## src/rtl/rom_port_arbiter_pkg.sv

```systemverilog
// Shared types for the ROM port arbiter: FSM state encoding and watchdog width.
package rom_port_arbiter_pkg;

    // Arbiter FSM states
    typedef enum logic [2:0] {
        ST_IDLE  = 3'd0,
        ST_HIT   = 3'd1,
        ST_ISSUE = 3'd2,
        ST_WAIT  = 3'd3,
        ST_DONE  = 3'd4
    } state_e;

    // Watchdog counter width; covers TIMEOUT values up to 255
    localparam int TMO_CNT_W = 8;

endpackage

```

## src/rtl/rom_port_arbiter_rr_picker.sv

```systemverilog
// Round-robin picker: first requester with req set, searching upward from ptr+1
// and wrapping, so the requester at ptr itself has the lowest priority.
module rom_port_arbiter_rr_picker #(
    parameter int NUM_REQ   = 4,
    parameter int SEL_WIDTH = 2
) (
    input  logic [NUM_REQ-1:0]   req_i,
    input  logic [SEL_WIDTH-1:0] ptr_i,
    output logic                 any_o,
    output logic [SEL_WIDTH-1:0] idx_o
);

    logic [SEL_WIDTH-1:0] cand;

    // Walk the rotated order from farthest to nearest so the nearest hit wins
    always_comb begin
        any_o = 1'b0;
        idx_o = '0;
        cand  = '0;
        for (int k = NUM_REQ; k >= 1; k--) begin
            cand = SEL_WIDTH'((int'(ptr_i) + k) % NUM_REQ);
            if (req_i[cand]) begin
                any_o = 1'b1;
                idx_o = cand;
            end
        end
    end

endmodule

```

## src/rtl/rom_port_arbiter.sv

```systemverilog
// Shares one memory read port between NUM_REQ ROM requesters with round-robin
// grant, a one-entry last-address cache per requester and a per-access watchdog.
module rom_port_arbiter
    import rom_port_arbiter_pkg::*;
#(
    parameter int NUM_REQ    = 4,
    parameter int ADDR_WIDTH = 16,
    parameter int DATA_WIDTH = 8,
    parameter int SEL_WIDTH  = 2,
    parameter int TIMEOUT    = 63
) (
    input  logic                            clk_i,
    input  logic                            rst_i,
    input  logic [NUM_REQ-1:0]              req_i,
    input  logic [NUM_REQ*ADDR_WIDTH-1:0]   addr_i,
    output logic [NUM_REQ-1:0]              ack_o,
    output logic [NUM_REQ*DATA_WIDTH-1:0]   rdata_o,
    input  logic                            cache_inv_i,
    output logic                            mem_req_o,
    output logic [SEL_WIDTH+ADDR_WIDTH-1:0] mem_addr_o,
    input  logic                            mem_ack_i,
    input  logic [DATA_WIDTH-1:0]           mem_rdata_i,
    output logic                            timeout_err_o
);

    localparam logic [DATA_WIDTH-1:0] ERASED_DATA = {DATA_WIDTH{1'b1}};
    localparam logic [TMO_CNT_W-1:0]  CNT_LAST    = TMO_CNT_W'(TIMEOUT - 1);

    state_e                                 state_q, state_d;
    logic [SEL_WIDTH-1:0]                   sel_q, rr_ptr_q;
    logic [SEL_WIDTH+ADDR_WIDTH-1:0]        mem_addr_q;
    logic [TMO_CNT_W-1:0]                   cnt_q;
    logic [NUM_REQ-1:0]                     ack_q;
    logic [NUM_REQ-1:0][DATA_WIDTH-1:0]     rdata_q;
    logic [NUM_REQ-1:0][ADDR_WIDTH-1:0]     tag_q;
    logic [NUM_REQ-1:0]                     valid_q;
    logic                                   tmo_err_q;

    logic [NUM_REQ-1:0][ADDR_WIDTH-1:0]     addr_v;
    logic                                   pick_any, pick_go, pick_hit;
    logic [SEL_WIDTH-1:0]                   pick_idx;
    logic                                   wait_fill, wait_tmo;

    assign addr_v = addr_i;

    rom_port_arbiter_rr_picker #(
        .NUM_REQ   (NUM_REQ),
        .SEL_WIDTH (SEL_WIDTH)
    ) u_picker (
        .req_i (req_i),
        .ptr_i (rr_ptr_q),
        .any_o (pick_any),
        .idx_o (pick_idx)
    );

    // A hit's ack lands in an IDLE cycle while the requester still holds req;
    // holding off the pick during any ack cycle stops that req being served twice.
    assign pick_go  = (state_q == ST_IDLE) && pick_any && (ack_q == '0);
    assign pick_hit = valid_q[pick_idx] && (tag_q[pick_idx] == addr_v[pick_idx]);

    // Next-state logic; flags the two ways a WAIT access can end
    always_comb begin
        state_d   = state_q;
        wait_fill = 1'b0;
        wait_tmo  = 1'b0;
        case (state_q)
            ST_IDLE:  if (pick_go) state_d = pick_hit ? ST_HIT : ST_ISSUE;
            ST_HIT:   state_d = ST_IDLE;
            ST_ISSUE: state_d = ST_WAIT;
            ST_WAIT: begin
                if (mem_ack_i) begin
                    wait_fill = 1'b1;
                    state_d   = ST_DONE;
                end else if (cnt_q == CNT_LAST) begin
                    wait_tmo  = 1'b1;
                    state_d   = ST_DONE;
                end
            end
            ST_DONE:  state_d = ST_IDLE;
            default:  state_d = ST_IDLE;
        endcase
    end

    // FSM state register
    always_ff @(posedge clk_i) begin
        if (rst_i) state_q <= ST_IDLE;
        else       state_q <= state_d;
    end

    // Grant bookkeeping, watchdog, cache fill/invalidate and read-data holding
    always_ff @(posedge clk_i) begin
        if (rst_i) begin
            sel_q      <= '0;
            rr_ptr_q   <= SEL_WIDTH'(NUM_REQ - 1);
            mem_addr_q <= '0;
            cnt_q      <= '0;
            ack_q      <= '0;
            rdata_q    <= '0;
            tag_q      <= '0;
            valid_q    <= '0;
            tmo_err_q  <= 1'b0;
        end else begin
            ack_q <= '0;
            if (pick_go) begin
                sel_q    <= pick_idx;
                rr_ptr_q <= pick_idx;
                // Address is captured once here; later addr_i changes are ignored
                if (!pick_hit) mem_addr_q <= {pick_idx, addr_v[pick_idx]};
            end
            // Hit data is already sitting in rdata_q from the fill that set the tag
            if (state_q == ST_HIT) ack_q[sel_q] <= 1'b1;
            if (state_q == ST_ISSUE)     cnt_q <= '0;
            else if (state_q == ST_WAIT) cnt_q <= cnt_q + TMO_CNT_W'(1);
            if (wait_fill) begin
                rdata_q[sel_q] <= mem_rdata_i;
                tag_q[sel_q]   <= mem_addr_q[ADDR_WIDTH-1:0];
                valid_q[sel_q] <= 1'b1;
                ack_q[sel_q]   <= 1'b1;
            end
            if (wait_tmo) begin
                rdata_q[sel_q] <= ERASED_DATA;
                valid_q[sel_q] <= 1'b0;
                tmo_err_q      <= 1'b1;
                ack_q[sel_q]   <= 1'b1;
            end
            // Invalidate last so it overrides a fill in the same cycle
            if (cache_inv_i) valid_q <= '0;
        end
    end

    assign mem_req_o     = (state_q == ST_ISSUE) || (state_q == ST_WAIT);
    assign mem_addr_o    = mem_addr_q;
    assign ack_o         = ack_q;
    assign rdata_o       = rdata_q;
    assign timeout_err_o = tmo_err_q;

endmodule

```

## config.mk

```make
export PLATFORM = asap7
export DESIGN_NAME = rom_port_arbiter
export DESIGN_NICKNAME = d
export VERILOG_FILES = /design/src/rtl/rom_port_arbiter_pkg.sv /design/src/rtl/rom_port_arbiter_rr_picker.sv /design/src/rtl/rom_port_arbiter.sv
export SDC_FILE = /design/constraint.sdc
export NUM_CORES = 1
export LEC_CHECK = 0
export ABC_AREA = 1
export BUFFER_PORTS_ARGS = -buffer_cell BUFx2_ASAP7_75t_R
export CORE_MARGIN = 1
export CORE_UTILIZATION = 45
export CORNER = TC
export CTS_CLUSTER_DIAMETER = 50
export CTS_CLUSTER_SIZE = 24
export DETAILED_ROUTE_END_ITERATION = 12
export PLACE_DENSITY = 0.79
export SLEW_MARGIN = 20
export SYNTH_ARGS = -nofsm -noshare
export SYNTH_HDL_FRONTEND = slang
export SYNTH_SLANG_ARGS = --single-unit
```

## constraint.sdc

```tcl
# times in ps, capacitances in fF
create_clock -name clk_i -period 1681 [get_ports clk_i]
set_input_delay 168.1 -clock clk_i [delete_from_list [all_inputs] [get_ports clk_i]]
set_output_delay 168.1 -clock clk_i [all_outputs]
set_load 2 [all_outputs]
```

### Word-level counts from Yosys, hierarchy flattened

Cells that the tools add are included.

* output and inout bits: 56
* register bits: 138
* bits of input ports: 80
* word-level logic and storage cells: 104

* bitwise operators: 7
* eq/ne operators: 7
* add/subtract/negate cells: 5
* magnitude comparators: 7
* reduce and logical (&&, ||, !) cells: 11
* mux-type cells: 51

Operators with widths (count)
* $mux W32: 3
* $bmux W16 S2: 2
* $bwmux W64: 1
* $mux W16: 3
* $bwmux W32: 1
* $demux W16 S2: 1
* $mux W4: 8
* $or A32 B32 Y32: 1
* $lt A2 B3 Y1 const B: 6
* $demux W8 S2: 1
* $eq A16 B16 Y1: 1
* $mux W1: 15
* $or A4 B4 Y4: 3
* $bmux W1 S2: 5
* $mux W2: 5
* $mux W3: 3
* $pmux W3 S3: 1
* $add A8 B1 Y8 const B: 1
* $eq A8 B6 Y1 const B: 1
* $mux W8: 1
* $eq A3 B2 Y1 const B: 2
* $add A2 B1 Y2 const B: 2
* $add A2 B2 Y2 const B: 2
* $and A4 B4 Y4: 1
* other kinds (13): 18

### Logic depth before layout (Yosys ltp)

* depth in word-level cells: 14
* gate-level depth with buffers: 20
* mapped depth without buffers: 17

### By module

A second synthesis with hierarchy kept.

* cells, all modules: 987
* area total of the unflattened synthesis: 120.198 sq um

By module, submodules not included
* rom_port_arbiter: cells an instance 948, times used 1, sequential area each 40.241 sq um, area each 116.232 sq um
* rom_port_arbiter_rr_picker: cells an instance 39, times used 1, sequential area each 0.000 sq um, area each 3.966 sq um

### Least setup slack after synthesis

Ideal clock, no wire load.

* path type: input -> register
* start: in req_i[3]
* end: reg mem_addr_q[9], in the netlist mem_addr_o[9]
* required time: 1659.5 ps
* slack: 1064.8 ps
* setup time: 21.5 ps
* data arrival time: 594.7 ps
* cell stages on the path: 18
* path buffers: 2
* cells stage by stage: AND2x2 OAI21x1 NAND2x2 AOI21x1 NAND2x2 NAND2x2 BUFx4f NAND2x1 AOI21x1 NOR2x1 NAND2x1 AOI21x1 NAND3x1 NOR2x1 AOI21x1 BUFx4f NAND2x1 AOI21x1

* word-level cells in the longest chain between the ends: 12
* elaborated cells on any way between the ends: 28
* classes of those cells: eq/ne: 1; mux: 22; bitwise: 1; reduce/logical: 4

RTL lines
* from (decl): line rom_port_arbiter.sv:14 `input logic [NUM_REQ-1:0] req_i,`
* $bmux W1 S2: line rom_port_arbiter_rr_picker.sv:22 `if (req_i[cand]) begin`
* $mux W1 (implied by the code): line rom_port_arbiter_rr_picker.sv:22
* $mux W2 (4 in a row): line rom_port_arbiter_rr_picker.sv:22
* $bmux W16 S2 (on tied branches): line rom_port_arbiter.sv:59, rom_port_arbiter.sv:108
* $mux W16 (on tied branches): line rom_port_arbiter.sv:59, rom_port_arbiter.sv:108
* $eq A16 B16 Y1: line rom_port_arbiter.sv:59 `assign pick_hit = valid_q[pick_idx] && (tag_q[pick_idx] == addr_v[pick_idx]);`
* $logic_and A1 B1 Y1: line rom_port_arbiter.sv:59
* $not A1 Y1 (no source line)
* $reduce_and A2 Y1 (no source line)
* to (signal assigned): line rom_port_arbiter.sv:108 `if (!pick_hit) mem_addr_q <= {pick_idx, addr_v[pick_idx]};`
* to (decl): line rom_port_arbiter.sv:31 `logic [SEL_WIDTH+ADDR_WIDTH-1:0] mem_addr_q;`

Parallel ways exist; a longest one is shown, timed or not. The select of a mux whose other input is x is not followed.
A chain may end at the register's enable or synchronous reset.

### Worst setup path after layout

* start: reg rr_ptr_q[0]
* end: reg mem_addr_q[17], in the netlist mem_addr_o[17]

* word-level cells in the longest chain between the ends: 13
* elaborated cells on any way between the ends: 32
* classes of those cells: add/sub: 4; eq/ne: 1; mux: 22; bitwise: 1; reduce/logical: 4

RTL lines
* from (decl): line rom_port_arbiter.sv:30 `logic [SEL_WIDTH-1:0] sel_q, rr_ptr_q;`
* from (signal assigned): line rom_port_arbiter.sv:94 `rr_ptr_q <= SEL_WIDTH'(NUM_REQ - 1);`
* from (signal assigned): line rom_port_arbiter.sv:106 `rr_ptr_q <= pick_idx;`
* $add A2 B1 Y2: line rom_port_arbiter_rr_picker.sv:21 `cand = SEL_WIDTH'((int'(ptr_i) + k) % NUM_REQ);`
* $bmux W1 S2: line rom_port_arbiter_rr_picker.sv:22
* $mux W1 (implied by the code): line rom_port_arbiter_rr_picker.sv:22
* $mux W2 (4 in a row): line rom_port_arbiter_rr_picker.sv:22
* $bmux W16 S2: line rom_port_arbiter.sv:59
* $mux W16 (implied by the code): line rom_port_arbiter.sv:59
* $eq A16 B16 Y1: line rom_port_arbiter.sv:59
* $logic_and A1 B1 Y1: line rom_port_arbiter.sv:59
* $not A1 Y1 (no source line)
* $reduce_and A2 Y1 (no source line)

Parallel ways exist; a longest one is shown, timed or not. The select of a mux whose other input is x is not followed.

==> metrics.md <==
| Metric | Value |
|---|---|
| DR vias | 9314 |
| Die area | 352 sq um |
| Worst vdd rail ir drop | between 2000 and 2500 uV |
| Final instance area | about 140 sq um |
| Synth warn | 1 |
| Fin. Hold Viols | 0 |
| Worst EP required | 1746 ps |
| Ports | between 100 and 150 |
| Detailed Route WL | 2800 um |
| Synth top cells by count | INVx1, DFFHQNx1, AOI21x1 |
| Detailed-route wire length per cell | roughly 2.1 um |
| Synthesized area per cell | about 0.12 sq um |
| Router iterations before antenna repair | 3 |
| DRT iter0 DRCs | ~130 |
| Crit end category | register |
| CTS tree | done |
| Max cap viols | 0 |
| Ys flop type | DFFHQNx1 |
| Status | finished, final reports clean |
| CP Launch Type | register |
| CTS Buf Count | 17 |
| Tcrit/Tclk final | approximately half |
| Cell Rows | 61 |
| Die width | between 15 and 20 um |
| Setup TNS Final | 0 ps |
| Fmax | 1200 MHz |
| Clock sink total | around 140 |
| PwrDens | between 4000 and 5000 nW/um^2 |
| Seq/Total Area, Yosys | 31.8% |
| Global Route Usage Sum | under 10% |
| Vias in the first global route | around 9000 |
| Final HPWL DP | ~1900 um |
| Overall Power | 0.575 mW |
| RSZ-0062 raised after global routing | false |
| Syn nets | about 1100 |
| Clock Latency Late Sink | about 86 ps |
| Vias/cell | approximately 7.1 |
| Worst rel slew slack | between 20% and 30% |
| Setup bufs post-CTS | 0 |
| Slew of the pin with the lowest slew margin | between 200 and 250 ps |
| Placed cell areas | around 140 sq um |
| Chip height | 18.8 um |
| Largest net degree at the start of global routing | 66 |
| Crit Path Category | reg -> reg |
| Synth area leaders | DFFHQNx1, AOI21x1, OAI21x1 |
| PostCTS Resize Cnt | 0 |
| Layout Skew | 6.72 ps |
| ANT cells | 0 |
| Wire length of the first global-routing pass | between 4000 and 5000 um |
| Worst-path clk slew | between 15 and 20 ps |
| Count leader, synth | INVx1 |
| Final min period | 835 ps |
| Async SR Flop Fraction | 0% |
| Area grow syn2layout | 12.4% |
| Remaining global-route overflow | 0 |
| Htree depth | 4 |
| Clk buf depth | 2 |
| Register bit total from synthesis | around 140 |
| Post-Route Utilization | between 50% and 60% |
| Share of post-route cells with drive strength above 1 | 30.4% |
| Root Driver | BUFx4 |
| Number of I/O port buffers | roughly 140 |
| Setup violators final | 0 |
| Max-slew violations | 0 |
| Initial Util | about 46% |
| Top-area cell type share of the netlist area | a little under a third |
| Antenna-violating nets left | 0 |
| DRC Markers | 0 |
| Hold crit path type | reg -> reg |
| Core Area | 276 sq um |
| Worst-path fanout max | 38 |
| Yosys cell types | 33 |
| Final nets | roughly 1300 |
| Min Hold Slack | approximately 54 ps |
| Post-CTS Hold Buffers | 0 |
| Mapped Area | around 130 sq um |
| GP Congestion | 0.585 |
| Mapped Cells | 1068 |
| Pleak | roughly 130 nW |
| Post-synth top area cell | DFFHQNx1 |
| Critical path arrival | ~900 ps |
==> layer usage <==
layer | routed length [um] | GRT usage, % | up-vias
M1 | - | - | 3668
M2 | 1030 | 21.4 | 5021
M3 | 1410 | 20.8 | 523
M4 | 267 | 2.94 | 102
M5 | 92 | 2.44 | 0
M6 | 0 | 0 | 0
M7 | 0 | 0 | -
==> cell type report <==
| cell class | count | area [sq um] |
|---|---|---|
| clock buffer | 22 | 4.87 |
| tap | 122 | 3.56 |
| inverter | 171 | 7.54 |
| clock inverter | 10 | 1.53 |
| sequential | 138 | 40.2 |
| timing repair buffer | 149 | 11.5 |
| multi-input combinational | 693 | 73.1 |
| fill | 1420 | 133 |
==> through the flow <==
| stage | std cells | worst slack (ps) |
|---|---|---|
| finish | 1305 | 846 |
| global route | 1305 | 822 |
| CTS | 1301 | 850 |
| detailed placement | 1269 | 832 |
| global placement | 1269 | 847 |
| floorplan | 1068 | 1065 |
==> layout by cell type (no fill, tap or decap), drive strengths merged <==
cell       n
AND2      20
AND3      23
AND4       3
AND5       1
AO21      26
AOI21    135
AOI211     2
BUF      171
CKINVDC    2
DFFHQN   138
INV      179
NAND2    127
NAND3      2
NOR2      73
NOR3       6
OA21     111
OA211     21
OAI21    118
OAI22      4
OR2        1
OR3        1
OR5        1
XNOR2      4
XOR2      14
==> path summary, 6_finish.rpt <==
| path | start | slack, ps | to | depth (start not counted) |
|---|---|---|---|---|
| worst max-delay path | rr_ptr_q[0]$_SDFFE_PP1P_ | 846 | mem_addr_o[17]$_SDFFE_PP0P_ | 17 |
| worst min-delay path | tag_q[44]$_SDFFE_PP0P_ | 54 | tag_q[44]$_SDFFE_PP0P_ | 1 |
| worst max register to register | rr_ptr_q[0]$_SDFFE_PP1P_ | 846 | mem_addr_o[17]$_SDFFE_PP0P_ | 17 |
| worst min register to register | tag_q[44]$_SDFFE_PP0P_ | 54 | tag_q[44]$_SDFFE_PP0P_ | 1 |
==> logic make-up (layout without fill, tap and decap cells) <==
| logic type | after synthesis | after routing | share of synthesized area, % |
|---|---|---|---|
| AOI/OAI and AO/OA | 417 | 417 | 36.7 |
| and+or+nand+nor | 258 | 258 | 18.7 |
| buffers and inverters | 237 | 352 | 10.5 |
| DFF | 138 | 138 | 31.8 |
| xor gates and xnor gates | 18 | 18 | 2.29 |
==> sequential cells by signal (all words and copies together) (netlist names), 2 cells and up <==
| signal | cells |
|---|---|
| valid_q | 4 |
| tag_q | 64 |
| rdata_o | 32 |
| rr_ptr_q | 2 |
| sel_q | 2 |
| ack_o | 4 |
| cnt_q | 8 |
| state_q | 3 |
| mem_addr_o | 18 |
==> critical path, stage by stage, from the launching register on <==
cell	delay, ps
DFFHQNx1	115
INVx3	40
AND2x2	37
OAI21x1	27
NAND2x1	13
AO21x1	25
AOI21x1	12
BUFx3	79
INVx2	133
AOI21x1	38
NOR2x1	34
XOR2x2	43
NAND2x1	10
NOR2x1	11
NAND2x1	15
NOR3x1	102
OAI21x1	30
AOI21x1	16
==> power breakdown <==
| part | switching, mW | internal (mW) |
|---|---|---|
| registers | 0.00709 | 0.111 |
| logic | 0.233 | 0.113 |
| clock network | 0.0456 | 0.0650 |
| total | 0.285 | 0.289 |
Note: power is estimated with default switching activity, not from simulation.
